`src/rtl/pipeline_stage1.sv`:
```
// Decode/assembly stage: gathers opcode + 0..2 immediate bytes from stage0 into a held instruction word.
// Optional perf counters enabled with `define PIPELINE_STAGE1_PERF_EN.
module pipeline_stage1 #(
   parameter int WIDTH = 8
) (
   input  logic               clk,
   input  logic               reset_n,
   input  logic [WIDTH-1:0]   instruction_in,
   input  logic               bus_request,
   input  logic               stall_in,
   input  logic               flush,
   output logic               fetch_suppress,
   output logic [WIDTH-1:0]   opcode_out,
   output logic [2*WIDTH-1:0] operand_out,
   output logic               instr_valid,
   output logic               busy
`ifdef PIPELINE_STAGE1_PERF_EN
   ,
   output logic [15:0]        perf_instr_count,
   output logic [15:0]        perf_stall_count
`endif
);

   typedef enum logic [1:0] {S_OPCODE, S_IMM_LO, S_IMM_HI} state_t;

   state_t               state_q;
   logic                 valid_q;
   logic [WIDTH-1:0]     opcode_q;
   logic [2*WIDTH-1:0]   operand_q;
   logic [WIDTH-1:0]     pop_q;
   logic [WIDTH-1:0]     plo_q;

   logic                 accept;
   logic                 drain;
   logic                 complete;
   logic [1:0]           len;
   logic [WIDTH-1:0]     opcode_d;
   logic [2*WIDTH-1:0]   operand_d;

   function automatic logic [1:0] op_len(input logic [WIDTH-1:0] op);
      case (op[WIDTH-1 -: 2])
         2'b01:   op_len = 2'd1;
         2'b10:   op_len = 2'd2;
         default: op_len = 2'd0;
      endcase
   endfunction

   assign fetch_suppress = valid_q && stall_in;
   // accept already implies the output register can load (fetch_suppress is low)
   assign accept         = !bus_request && !fetch_suppress && !flush;
   assign drain          = valid_q && !stall_in;
   assign opcode_d       = (state_q == S_OPCODE) ? instruction_in : pop_q;
   assign len            = op_len(opcode_d);

   always_comb begin
      operand_d = '0;
      complete  = 1'b0;
      case (state_q)
         S_OPCODE: complete = accept && (len == 2'd0);
         S_IMM_LO: begin
            operand_d = {{WIDTH{1'b0}}, instruction_in};
            complete  = accept && (len == 2'd1);
         end
         S_IMM_HI: begin
            operand_d = {instruction_in, plo_q};
            complete  = accept;
         end
         default: ;
      endcase
   end

   always_ff @(posedge clk or negedge reset_n) begin
      if (!reset_n) begin
         state_q   <= S_OPCODE;
         valid_q   <= 1'b0;
         opcode_q  <= '0;
         operand_q <= '0;
         pop_q     <= '0;
         plo_q     <= '0;
      end else if (flush) begin
         state_q <= S_OPCODE;
         valid_q <= 1'b0;
         pop_q   <= '0;
         plo_q   <= '0;
      end else begin
         if (drain) valid_q <= 1'b0;
         if (accept) begin
            case (state_q)
               S_OPCODE: if (len != 2'd0) begin
                  pop_q   <= instruction_in;
                  plo_q   <= '0;
                  state_q <= S_IMM_LO;
               end
               S_IMM_LO: begin
                  plo_q   <= instruction_in;
                  state_q <= S_IMM_HI;
               end
               default: state_q <= S_OPCODE;
            endcase
            if (complete) begin
               state_q   <= S_OPCODE;
               valid_q   <= 1'b1;
               opcode_q  <= opcode_d;
               operand_q <= operand_d;
            end
         end
      end
   end

   assign opcode_out  = opcode_q;
   assign operand_out = operand_q;
   assign instr_valid = valid_q;
   assign busy        = (state_q != S_OPCODE);

`ifdef PIPELINE_STAGE1_PERF_EN
   logic [15:0] instr_cnt_q;
   logic [15:0] stall_cnt_q;

   // saturating; flush deliberately does not clear these
   always_ff @(posedge clk or negedge reset_n) begin
      if (!reset_n) begin
         instr_cnt_q <= '0;
         stall_cnt_q <= '0;
      end else begin
         if (complete && instr_cnt_q != 16'hFFFF) instr_cnt_q <= instr_cnt_q + 16'd1;
         if (fetch_suppress && stall_cnt_q != 16'hFFFF) stall_cnt_q <= stall_cnt_q + 16'd1;
      end
   end

   assign perf_instr_count = instr_cnt_q;
   assign perf_stall_count = stall_cnt_q;
`endif

endmodule

```
`config.mk`:
```
export PLATFORM = asap7
export DESIGN_NAME = pipeline_stage1
export DESIGN_NICKNAME = d
export VERILOG_FILES = /design/src/rtl/pipeline_stage1.sv
export SDC_FILE = /design/constraint.sdc
export NUM_CORES = 1
export LEC_CHECK = 0
export BUFFER_PORTS_ARGS = -buffer_cell BUFx2_ASAP7_75t_R
export CORE_UTILIZATION = 55
export CORNER = WC
export CTS_CLUSTER_SIZE = 10
export DETAILED_ROUTE_END_ITERATION = 16
export PLACE_DENSITY_LB_ADDON = 0.25
export SYNTH_ARGS = -nofsm -noshare
export SYNTH_HDL_FRONTEND = slang
export SYNTH_SLANG_ARGS = --single-unit
```
`constraint.sdc`:
```
# times in ps, capacitances in fF
create_clock -name clk -period 460 [get_ports clk]
set_clock_uncertainty 15 [all_clocks]
set_input_delay 69 -clock clk [delete_from_list [all_inputs] [get_ports clk]]
set_output_delay 69 -clock clk [all_outputs]
set_load 2 [all_outputs]
```
==> run_results.csv, run 1 <==
group,metric,value,unit
place,portBuffers,39,
detailed_routing,routedLengthm2,253,um
final_layout,syn2layout_area_growth,17.40,%
cts,cts_tree,"done",
yosys,ys_seq_area_share,46.66,%
detailed_routing,drcViolationCount,0,
timing,finalMaxSlewViolations,0,
timing,tightest_slew,185.8,ps
final_layout,layout_common_cells,"BUFx2 (62), INVx1 (45), DFFASRHQNx1 (43), TIEHIx1 (43), AO21x1 (22)",
setup_path,crit_fanout,11,
global_route,grt_first_pass_wirelength,1104,um
place,dp_hpwl,492.1,um
setup_path,crit_arrival,356,ps
setup_path,critPathSlowestCell,"DFFASRHQNx1",
setup_path,start_kind,"flop",
timing,setup_viol,0,
final_layout,diodes,0,
timing,tns,0,ps
setup_path,path_cells,"NAND2x1, BUFx2, BUFx2",
floorplan,fp.coreArea,62.15,um2
setup_path,critical_path.max_stage_delay,132,ps
detailed_routing,dr_total_vias,2558,
floorplan,die_y,9.969,um
cts,cts_sinks,43,
detailed_routing,dr_wl_m3,315,um
global_route,grt_start_max_net_pins,28,
global_route,grt_util_all_layers,8.763,%
cts,clk_latency,81,ps
status,status,"complete, no violations",
final_layout,register_area,16.30,um2
timing,slew_headroom,41.95,%
detailed_routing,dr.pass1.iters,3,
detailed_routing,drt.antenna.violating_nets,0,
cts,postCtsSetupBuffers,0,
detailed_routing,viasPerCell,6.732,
floorplan,rows,29,
floorplan,ios,40,
yosys,synth_area,34.93,um2
setup_path,cp_common_cell,"BUFx2",
setup_path,endpoint_kind,"primary output",
detailed_routing,drt_iter0_markers,34,
cts,clk_pin_slew,59,ps
final_layout,drive_gt1_share,32.92,%
cts,root_buffer,"BUFx2",
yosys,ys_types,25,
yosys,syn_avg_cell_area,0.1438,um2
yosys,netlist_instances,243,
global_route,grt_pass1_vias,2258,
detailed_routing,drt-total-wl,681,um
final_layout,nets,335,
detailed_routing,wl_per_cell,1.792,um
floorplan,start_util,56.20,%
global_route,gr-total-overflow,0,
timing,rsz0062_at_grt,"no",
floorplan,die-area,99.38,um2
timing,fin_hold_ws,5.690,ps
final_layout,multi_input_area,14.30,um2
timing,finalCriticalPeriod,439.9,ps
floorplan,die_w,9.969,um
place,gp_congestion,0.5481,
power,power_density,4969,nW/um2
job,cap_violations,0,
cts,h-tree-depth,2,
power,peakVddDrop,0.001711,V
cts,cts_buffer_depth,2,
final_layout,layout_commonest_cell,"BUFx2",
yosys,yosys_register_bits,43,
setup_path,cp_data_required_time,376,ps
timing,hold_viol,0,
cts,cts_made_buffers,5,
yosys,yosys_warnings,1,
power,leakagePower,369.2,nW
worst_hold_path,min_path_type,"in -> reg",
timing,max_clock_freq,2273,MHz
detailed_routing,m4WireLength,83,um
final_layout,n_fill_cell,346,
timing,post-route-period-util,95.63,%
setup_path,path_class,"reg -> out",
[final timing paths]
kind	startpoint	end	slack, ps	cells past startpoint
hold reg to reg	opcode_out[2]$_DFFE_PN0P_	opcode_out[2]$_DFFE_PN0P_	68	1
min in group asynchronous	reset_n	pop_q[0]$_DFFE_PN0P_	17	2
max in group asynchronous	reset_n	pop_q[4]$_DFFE_PN0P_	277	3
setup reg to reg	state_q[0]$_DFFE_PN0P_	pop_q[3]$_DFFE_PN0P_	52	5
hold / removal	instruction_in[3]	operand_out[11]$_DFFE_PN0P_	6	2
setup / recovery	state_q[0]$_DFFE_PN0P_	busy	20	3
[kinds of logic (layout without fill, tap and decap cells)]
group	after synthesis	in the layout	share of synthesized area [%]
other	1	43	0.1252
and+or+nand+nor	38	38	10.06
buffers and inverters	74	111	12.27
AOI/OAI and AO/OA	86	86	30.43
xor gates and xnor gates	1	1	0.4591
DFF	43	43	46.66
[cell usage after synthesis (all sizes together)]
master | number | area (um2)
XNOR2 | 1 | 0.1604
DFFASRHQN | 43 | 16.30
TIEHI | 1 | 0.04374
NOR2 | 9 | 0.7873
OR2 | 1 | 0.08748
AO32 | 11 | 1.283
OA211 | 9 | 1.050
AOI21 | 6 | 0.6998
BUF | 28 | 2.245
AO21 | 22 | 1.925
AOI22 | 7 | 1.021
AOI211 | 1 | 0.1750
INV | 46 | 2.041
AND3 | 2 | 0.1750
AND2 | 7 | 0.6124
AND4 | 8 | 0.8165
AO22 | 8 | 1.050
NAND2 | 2 | 0.1750
OA21 | 13 | 1.327
OR3 | 8 | 0.6998
NAND3 | 1 | 0.1604
AO31 | 9 | 2.100
[final cells by class]
class	count	area share, %
clock inverter	1	0.1777
tap	58	4.124
clock buffer	6	1.066
tie	43	4.586
timing repair buffer	58	10.45
sequential	43	39.74
multi-input combinational	125	34.87
inverter	46	4.977
[metal layers]
layer | global-route usage [%] | vias up | part of all wire (%)
M1 | - | 936 | -
M7 | 0 | - | 0
M3 | 16.20 | 206 | 46
M6 | 0 | 0 | 0
M4 | 2.383 | 25 | 12
M5 | 3.128 | 0 | 4.1
M2 | 21.42 | 1391 | 37
[critical path: cells and delay by family (launching register included)]
| kind | cells | cell delay (ps) |
|---|---|---|
| AND/OR/NAND/NOR | 1 | 39 |
| flip-flops | 1 | 132 |
| buffers and inverters | 2 | 102 |
[stage by stage]
stage	setup slack, ps	std cells	util [%]	area [um2]	total power [mW]
2_1_floorplan	48.39	285	-	36.77	0.1472
3_3_place_gp	42.64	367	64.46	40.07	0.1663
3_5_place_dp	35.56	367	64.46	40.07	0.1675
4_1_cts	17.92	375	65.40	40.65	0.2045
5_1_grt	5.712	380	65.99	41.01	0.2118
6_report	20.09	380	65.99	41.01	0.2038
[where the power goes]
part | switching (mW) | internal, mW | leakage (nW) | total, mW
logic | 0.0414 | 0.0355 | 271 | 0.0772
clock network | 0.0271 | 0.0112 | 6.72 | 0.0383
registers | 0.00694 | 0.0813 | 91.1 | 0.0883
[flip-flops by register name, summed over array words and instances (netlist names)]
register / flops
state_q: 2
pop_q: 8
opcode_out: 8
plo_q: 8
operand_out: 16
instr_valid: 1
[timing repair]
| item | CTS | global route |
|---|---|---|
| gates resized for setup | 0 | 0 |
| hold buffers | 1 | 5 |
| hold endpoints to repair | 26 | 5 |
| setup endpoints to repair | 0 | 0 |
Note: power is estimated with default switching activity, not from simulation.
==> inputs of run 2 (changes only) <==
Settings changed: ABC_AREA set to 1, CORE_MARGIN set to 1, MAX_ROUTING_LAYER set to M5.
==> run 2 against run 1 <==
Effect of this change:
- clock power rose by 18%
- largest cell class is now multi-input gates
- global-route usage grew 1.6 points
- first-iteration DRC count increased by 21%
- non-clock buffer count rose by 1
- worst setup slack worse by 9.6 ps
- flip-flop and latch count did not move
- clock-buffer cell count up 2
- sequential power fell by 5.8%
- wire length fell by 5.1%
==> run_results.csv, run 2 <==
group,metric,value,unit
detailed_routing,dr_total_vias,2494,
yosys,netlist_instances,273,
timing,hold_viol,0,
yosys,ys_seq_area_share,42.22,%
final_layout,postLayoutCellArea,46.03,um2
setup_path,crit_fanout,10,
detailed_routing,wl_per_cell,1.502,um
detailed_routing,viasPerCell,5.800,
final_layout,final_cells,430,
global_route,grt_start_max_net_pins,23,
floorplan,rows,30,
timing,tns,0,ps
yosys,yosys_register_bits,43,
cts,cts_sinks,43,
yosys,yosys.area_share.xor_xnor,0,%
final_layout,n_fill_cell,408,
cts,h-tree-depth,2,
final_layout,nets,382,
setup_path,endpoint_kind,"flop",
yosys,yosys.area_share.simple,28.81,%
place,dp_cells,418,
setup_path,critical_path.max_stage_delay,105,ps
yosys,synth_top_area_cell,"DFFASRHQNx1",
detailed_routing,drcViolationCount,0,
setup_path,crit_arrival,488,ps
detailed_routing,drt.antenna.violating_nets,0,
floorplan,fp.coreArea,67.36,um2
yosys,synth_compound_area_share,19.86,%
detailed_routing,dr.pass1.iters,2,
floorplan,ios,40,
timing,finalCriticalPeriod,449.5,ps
floorplan,start_util,57.32,%
setup_path,critPathSlowestCell,"DFFASRHQNx1",
yosys,synth_top_flop_cell,"DFFASRHQNx1",
setup_path,cp_common_cell,"OAI21x1",
worst_hold_path,min_path_type,"in -> reg",
yosys,synth.most_common_cell,"NAND2x1",
yosys,yosys_warnings,1,
yosys,synth_area_leaders,"DFFASRHQNx1 (42%), OAI21x1 (13%), NAND2x1 (10%)",
final_layout,layout_common_cells,"BUFx2 (59), NAND2x1 (46), OAI21x1 (44)",
setup_path,path_cells,"BUFx6f, BUFx2, INVx2, NOR2x1, INVx1, OAI21x1, NOR2x2, BUFx3, OAI21x1, NAND2x2",
global_route,grt_pass1_vias,2430,
final_layout,largest_reg_flops,16,
setup_path,path_buf_inv,5,
cts,root_buffer,"BUFx2",
yosys,synth_comb_area_leader,"simple AND/OR/NAND/NOR gates",
job,cap_violations,0,
place,dp_hpwl,524.1,um
power,peakVddDrop,0.001820,V
cts,cts_tree,"done",
timing,rsz0062_at_grt,"yes",
yosys,synth.top_cell.area_share,42.22,%
setup_path,crit_family,"buffers and inverters",
final_layout,diodes,0,
yosys,ys_async_sr_fraction,100.0,%
yosys,synthAdderAreaFrac,0,%
timing,tightest_slew,157.2,ps
place,portBuffers,39,
floorplan,die-area,107.7,um2
yosys,ys_types,24,
timing,finalMaxSlewViolations,0,
setup_path,cp_data_required_time,499,ps
timing,max_clock_freq,2224,MHz
setup_path,regToRegSetupSlack,10,ps
yosys,synth_area,38.61,um2
setup_path,path_class,"reg -> reg",
final_layout,layout_commonest_cell,"BUFx2",
final_layout,syn2layout_area_growth,19.22,%
detailed_routing,drt-total-wl,646,um
floorplan,die_y,10.38,um
setup_path,start_kind,"flop",
cts,clk_pin_slew,58,ps
place,dpl-instance-area,44.82,um2
global_route,grt_first_pass_wirelength,1122,um
timing,slew_headroom,50.88,%
timing,post-route-period-util,97.73,%
yosys,synth_common_cells,"NAND2x1 (46), OAI21x1 (44), DFFASRHQNx1 (43), INVx1 (38), NAND2x2 (23)",
power,power_density,5104,nW/um2
cts,cts_made_buffers,5,
timing,setup_viol,0,
final_layout,drive_gt1_share,27.03,%
power,leakagePower,467.0,nW
yosys,syn_avg_cell_area,0.1414,um2
cts,clk_latency,80,ps
global_route,grt_util_all_layers,10.40,%
floorplan,die_w,10.38,um
detailed_routing,drt_iter0_markers,41,
cts,cts_buffer_depth,2,
global_route,gr-total-overflow,0,
place,gp_congestion,0.5499,
status,status,"complete, no violations",
run 2: cell count changes after synthesis, sizes merged, moves of 9 or more:
cell | previous run | this run
OAI21 | 0 | 44
OA21 | 13 | 0
AO31 | 9 | 0
BUF | 28 | 12
AO21 | 22 | 13
OA211 | 9 | 0
AO32 | 11 | 0
NAND2 | 2 | 69
AND3 | 2 | 14
run 2: repair_timing:
item / in CTS / in global routing
hold endpoints to repair: 21 / 0
pin swaps: 0 / 2
setup buffers: 2 / 1
resized for setup: 0 / 1
setup endpoints to repair: 32 / 19
hold buffers: 1 / 0
cloned: 0 / 0
run 2: layout make-up:
cell class | count | area [um2] | share of cell area [%]
inverters | 42 | 1.925 | 4.181
clock buffers | 8 | 0.7144 | 1.552
flip-flops and latches | 43 | 16.30 | 35.41
tie cells | 43 | 1.881 | 4.086
multi-input cells | 175 | 18.85 | 40.96
well taps | 60 | 1.750 | 3.801
repair buffers | 59 | 4.607 | 10.01
run 2: layer usage:
| layer | wire length [um] | global-route usage (%) |
|---|---|---|
| M2 | 244 | 18.15 |
| M3 | 330 | 16.47 |
| M4 | 54 | 2.231 |
| M5 | 17 | 2.012 |
| M6 | 0 | - |
| M7 | 0 | - |
run 2: tightest hold or removal path: cells and delay by family:
| kind | cells | cell delay, ps |
|---|---|---|
| buf+inv | 1 | 30 |
| simple gates | 1 | 21 |
| compound gates | 1 | 13 |
run 2: power breakdown:
group          total [mW]  internal [mW]  switching (mW)
Combinational       0.107         0.0402          0.0660
Sequential         0.0832         0.0779         0.00518
Clock              0.0453         0.0191          0.0261
Total               0.235          0.137          0.0973
run 2: cell families (layout without fill, tap and decap cells):
kind of cell    count (synthesis)  after routing
simple gates                  107            107
compound gates                 68             68
buf+inv                        54            109
flops                          43             43
other cells                     1             43
run 2: worst paths after layout:
| path | startpoint | to | cells past startpoint |
|---|---|---|---|
| min reg2reg | plo_q[7]$_DFFE_PN0P_ | plo_q[7]$_DFFE_PN0P_ | 1 |
| min in group asynchronous | reset_n | instr_valid$_DFF_PN0_ | 2 |
| min | instruction_in[4] | pop_q[4]$_DFFE_PN0P_ | 3 |
| max | state_q[1]$_DFFE_PN0P_ | operand_out[6]$_DFFE_PN0P_ | 10 |
| max in group asynchronous | reset_n | operand_out[11]$_DFFE_PN0P_ | 3 |
| max reg2reg | state_q[1]$_DFFE_PN0P_ | operand_out[6]$_DFFE_PN0P_ | 10 |
run 2: metrics by stage:
step	total power [mW]	util (%)	hold WS (ps)	worst slack, ps
floorplan	0.1687	-	25.75	12.19
global placement	0.1896	66.54	66.06	-0.9914
detailed placement	0.1912	66.54	67.18	-10.91
CTS	0.2360	68.14	4.727	16.22
global route	0.2449	68.33	3.589	-3.225
finish	0.2349	68.33	5.970	10.46
==> inputs of run 3 (changes only) <==
Settings changed: ABC_AREA 1 to 0, REMOVE_ABC_BUFFERS set to 1.
==> run 3 against run 2 <==
Effect of this change:
- critical path depth is 7 lower
- non-clock buffer count is 3 higher
- die area is 7.7% lower
- sequential power is 6.2% higher
- hold slack better by 3.0 ps
- first-iteration DRC count is 4.9% higher
- final cell count is 10% lower
- fmax is 2.3% higher
- wire length is 12% higher
- worst setup slack better by 10 ps
- critical path type is now reg -> out
==> run_results.csv, run 3 (synthesis results as in run 1) <==
group,metric,value,unit
cts,clk_pin_slew,60,ps
cts,cts_tree,"done",
floorplan,start_util,56.20,%
final_layout,layout_commonest_cell,"BUFx2",
final_layout,largest_reg_flops,16,
global_route,grt_first_pass_wirelength,1158,um
worst_hold_path,holdPathStages,2,
place,dpl-instance-area,40.14,um2
place,dp_hpwl,501.6,um
cts,cts_made_buffers,5,
final_layout,n_fill_cell,348,
floorplan,ios,40,
final_layout,postLayoutCellArea,41.66,um2
global_route,grt_start_max_net_pins,35,
final_layout,nets,339,
floorplan,die_y,9.969,um
final_layout,final_cells,385,
power,p_switching,0.07624,mW
setup_path,reg2reg_from,"state_q[1]$_DFFE_PN0P_",
floorplan,die_w,9.969,um
setup_path,reg2reg_to,"opcode_out[0]$_DFFE_PN0P_",
place,portBuffers,39,
setup_path,worst-r2r-cell-count,5,
timing,setup_slack,20.55,ps
floorplan,die-area,99.38,um2
power,leakagePower,382.7,nW
cts,h-tree-depth,2,
power,power_density,5179,nW/um2
power,peakVddDrop,0.001249,V
detailed_routing,dr_total_vias,2616,
place,dp_cells,367,
global_route,grt_util_all_layers,11.98,%
cts,cts_sinks,43,
timing,tightest_slew,183.3,ps
job,cap_violations,0,
place,pre_cts_ws,50.35,ps
detailed_routing,viasPerCell,6.795,
cts,cts_buffer_depth,2,
setup_path,endpoint_kind,"primary output",
status,status,"complete, no violations",
cts,clk_latency,83,ps
final_layout,fin_util,67.02,%
floorplan,fp.coreArea,62.15,um2
detailed_routing,wl_per_cell,1.875,um
global_route,grt_pass1_vias,2358,
detailed_routing,drcViolationCount,0,
worst_hold_path,holdPathEnd,"operand_out[14]$_DFFE_PN0P_",
final_layout,diodes,0,
timing,setup_viol,0,
setup_path,regToRegSetupSlack,33,ps
detailed_routing,dr.pass1.iters,4,
cts,root_buffer,"BUFx2",
timing,max_clock_freq,2276,MHz
cts,post_cts_resized,0,
setup_path,crit_arrival,355,ps
power,intPower,0.1391,mW
worst_hold_path,hold_start,"instruction_in[6]",
place,gp_congestion,0.5467,
detailed_routing,drt.antenna.violating_nets,0,
worst_hold_path,min_path_type,"in -> reg",
detailed_routing,drt_iter0_markers,43,
setup_path,path_class,"reg -> out",
setup_path,start_kind,"flop",
power,p_clk_share,22.9,%
power,pwr-share-comb,36.1,%
timing,finalMaxSlewViolations,0,
final_layout,syn2layout_area_growth,19.24,%
power,swShare,35.34,%
timing,post-route-period-util,95.53,%
timing,hold_viol,0,
setup_path,cp_data_required_time,376,ps
setup_path,crit_fanout,11,
timing,slew_headroom,42.73,%
timing,rsz0062_at_grt,"no",
final_layout,layout_common_cells,"BUFx2 (65), INVx1 (45), DFFASRHQNx1 (43), TIEHIx1 (43), AO21x1 (22)",
final_layout,drive_gt1_share,33.94,%
global_route,gr-total-overflow,0,
floorplan,rows,29,
detailed_routing,drt-total-wl,722,um
power,p_seq_share,41.0,%
timing,finalCriticalPeriod,439.5,ps
-- run 3: cell count changes in the layout (fill, tap and decap cells not counted), sizes merged, moves of 8 or more --
| cell | before | now |
|---|---|---|
| NAND2 | 69 | 2 |
| OAI21 | 44 | 0 |
| OA21 | 0 | 13 |
| AND3 | 14 | 2 |
| AO32 | 0 | 11 |
| AO21 | 13 | 22 |
| AO31 | 0 | 9 |
| OA211 | 0 | 9 |
| AND4 | 0 | 8 |
| OR3 | 0 | 8 |
-- run 3: worst max-delay path: stages, from the launching register on --
cell and delay [ps]:
DFFASRHQNx1 131, NAND2x1 39, BUFx2 56, BUFx2 45
-- run 3: timing repair --
item / 4_1_cts / 5_1_grt
hold buffers: 2 / 4
hold endpoints to repair: 27 / 4
setup endpoints to repair: 0 / 1
setup buffers: 0 / 4
-- run 3: area by class of cell --
| class | instances | area (um2) | share of cell area (%) |
|---|---|---|---|
| sequential | 43 | 16.30 | 39.13 |
| multi-input combinational | 125 | 14.30 | 34.34 |
| timing repair buffer | 62 | 4.651 | 11.17 |
| inverter | 46 | 2.041 | 4.900 |
| tie | 43 | 1.881 | 4.515 |
| tap | 58 | 1.691 | 4.060 |
| clock buffer | 8 | 0.7873 | 1.890 |
-- run 3: metal layers --
layer  track usage [%]  routed length, um  share of wire (%)  vias to the layer above
M7                   -                  0                  0                        -
M6                   -                  0                  0                        0
M5               2.871                 29                4.0                        0
M4               2.547                 83                 11                       37
M3               18.57                363                 50                      208
M2               20.94                245                 34                     1426
M1                   -                  -                  -                      945
-- run 3: stage by stage --
stage / hold slack, ps / power, mW / setup TNS [ps]
6_report: 9.013 / 0.2157 / 0
5_1_grt: 3.796 / 0.2233 / 0
4_1_cts: 1.776 / 0.2152 / 0
3_5_place_dp: 70.09 / 0.1676 / 0
3_3_place_gp: 68.62 / 0.1666 / 0
2_1_floorplan: 25.75 / 0.1413 / -5507
-- run 3: worst max-delay path by stage --
stage	slack, ps	from	to	cells past startpoint
finish	21	state_q[0]$_DFFE_PN0P_	busy	3
global placement	51	instruction_in[7]	opcode_out[3]$_DFFE_PN0P_	6
global route	3	state_q[0]$_DFFE_PN0P_	busy	3
detailed placement	50	instruction_in[7]	opcode_out[5]$_DFFE_PN0P_	6
floorplan	-241	instr_valid$_DFF_PN0_	opcode_out[3]$_DFFE_PN0P_	4
CTS	7	state_q[1]$_DFFE_PN0P_	busy	3
-- run 3: power groups by stage --
| stage | Sequential [mW] | Clock [mW] | Combinational [mW] |
|---|---|---|---|
| 6_report | 0.0884 | 0.0494 | 0.0779 |
| 5_1_grt | 0.0893 | 0.0516 | 0.0824 |
| 4_1_cts | 0.0886 | 0.0491 | 0.0774 |
| 3_5_place_dp | 0.0908 | 0 | 0.0768 |
| 3_3_place_gp | 0.0904 | 0 | 0.0762 |
| 2_1_floorplan | 0.0899 | 0 | 0.0514 |
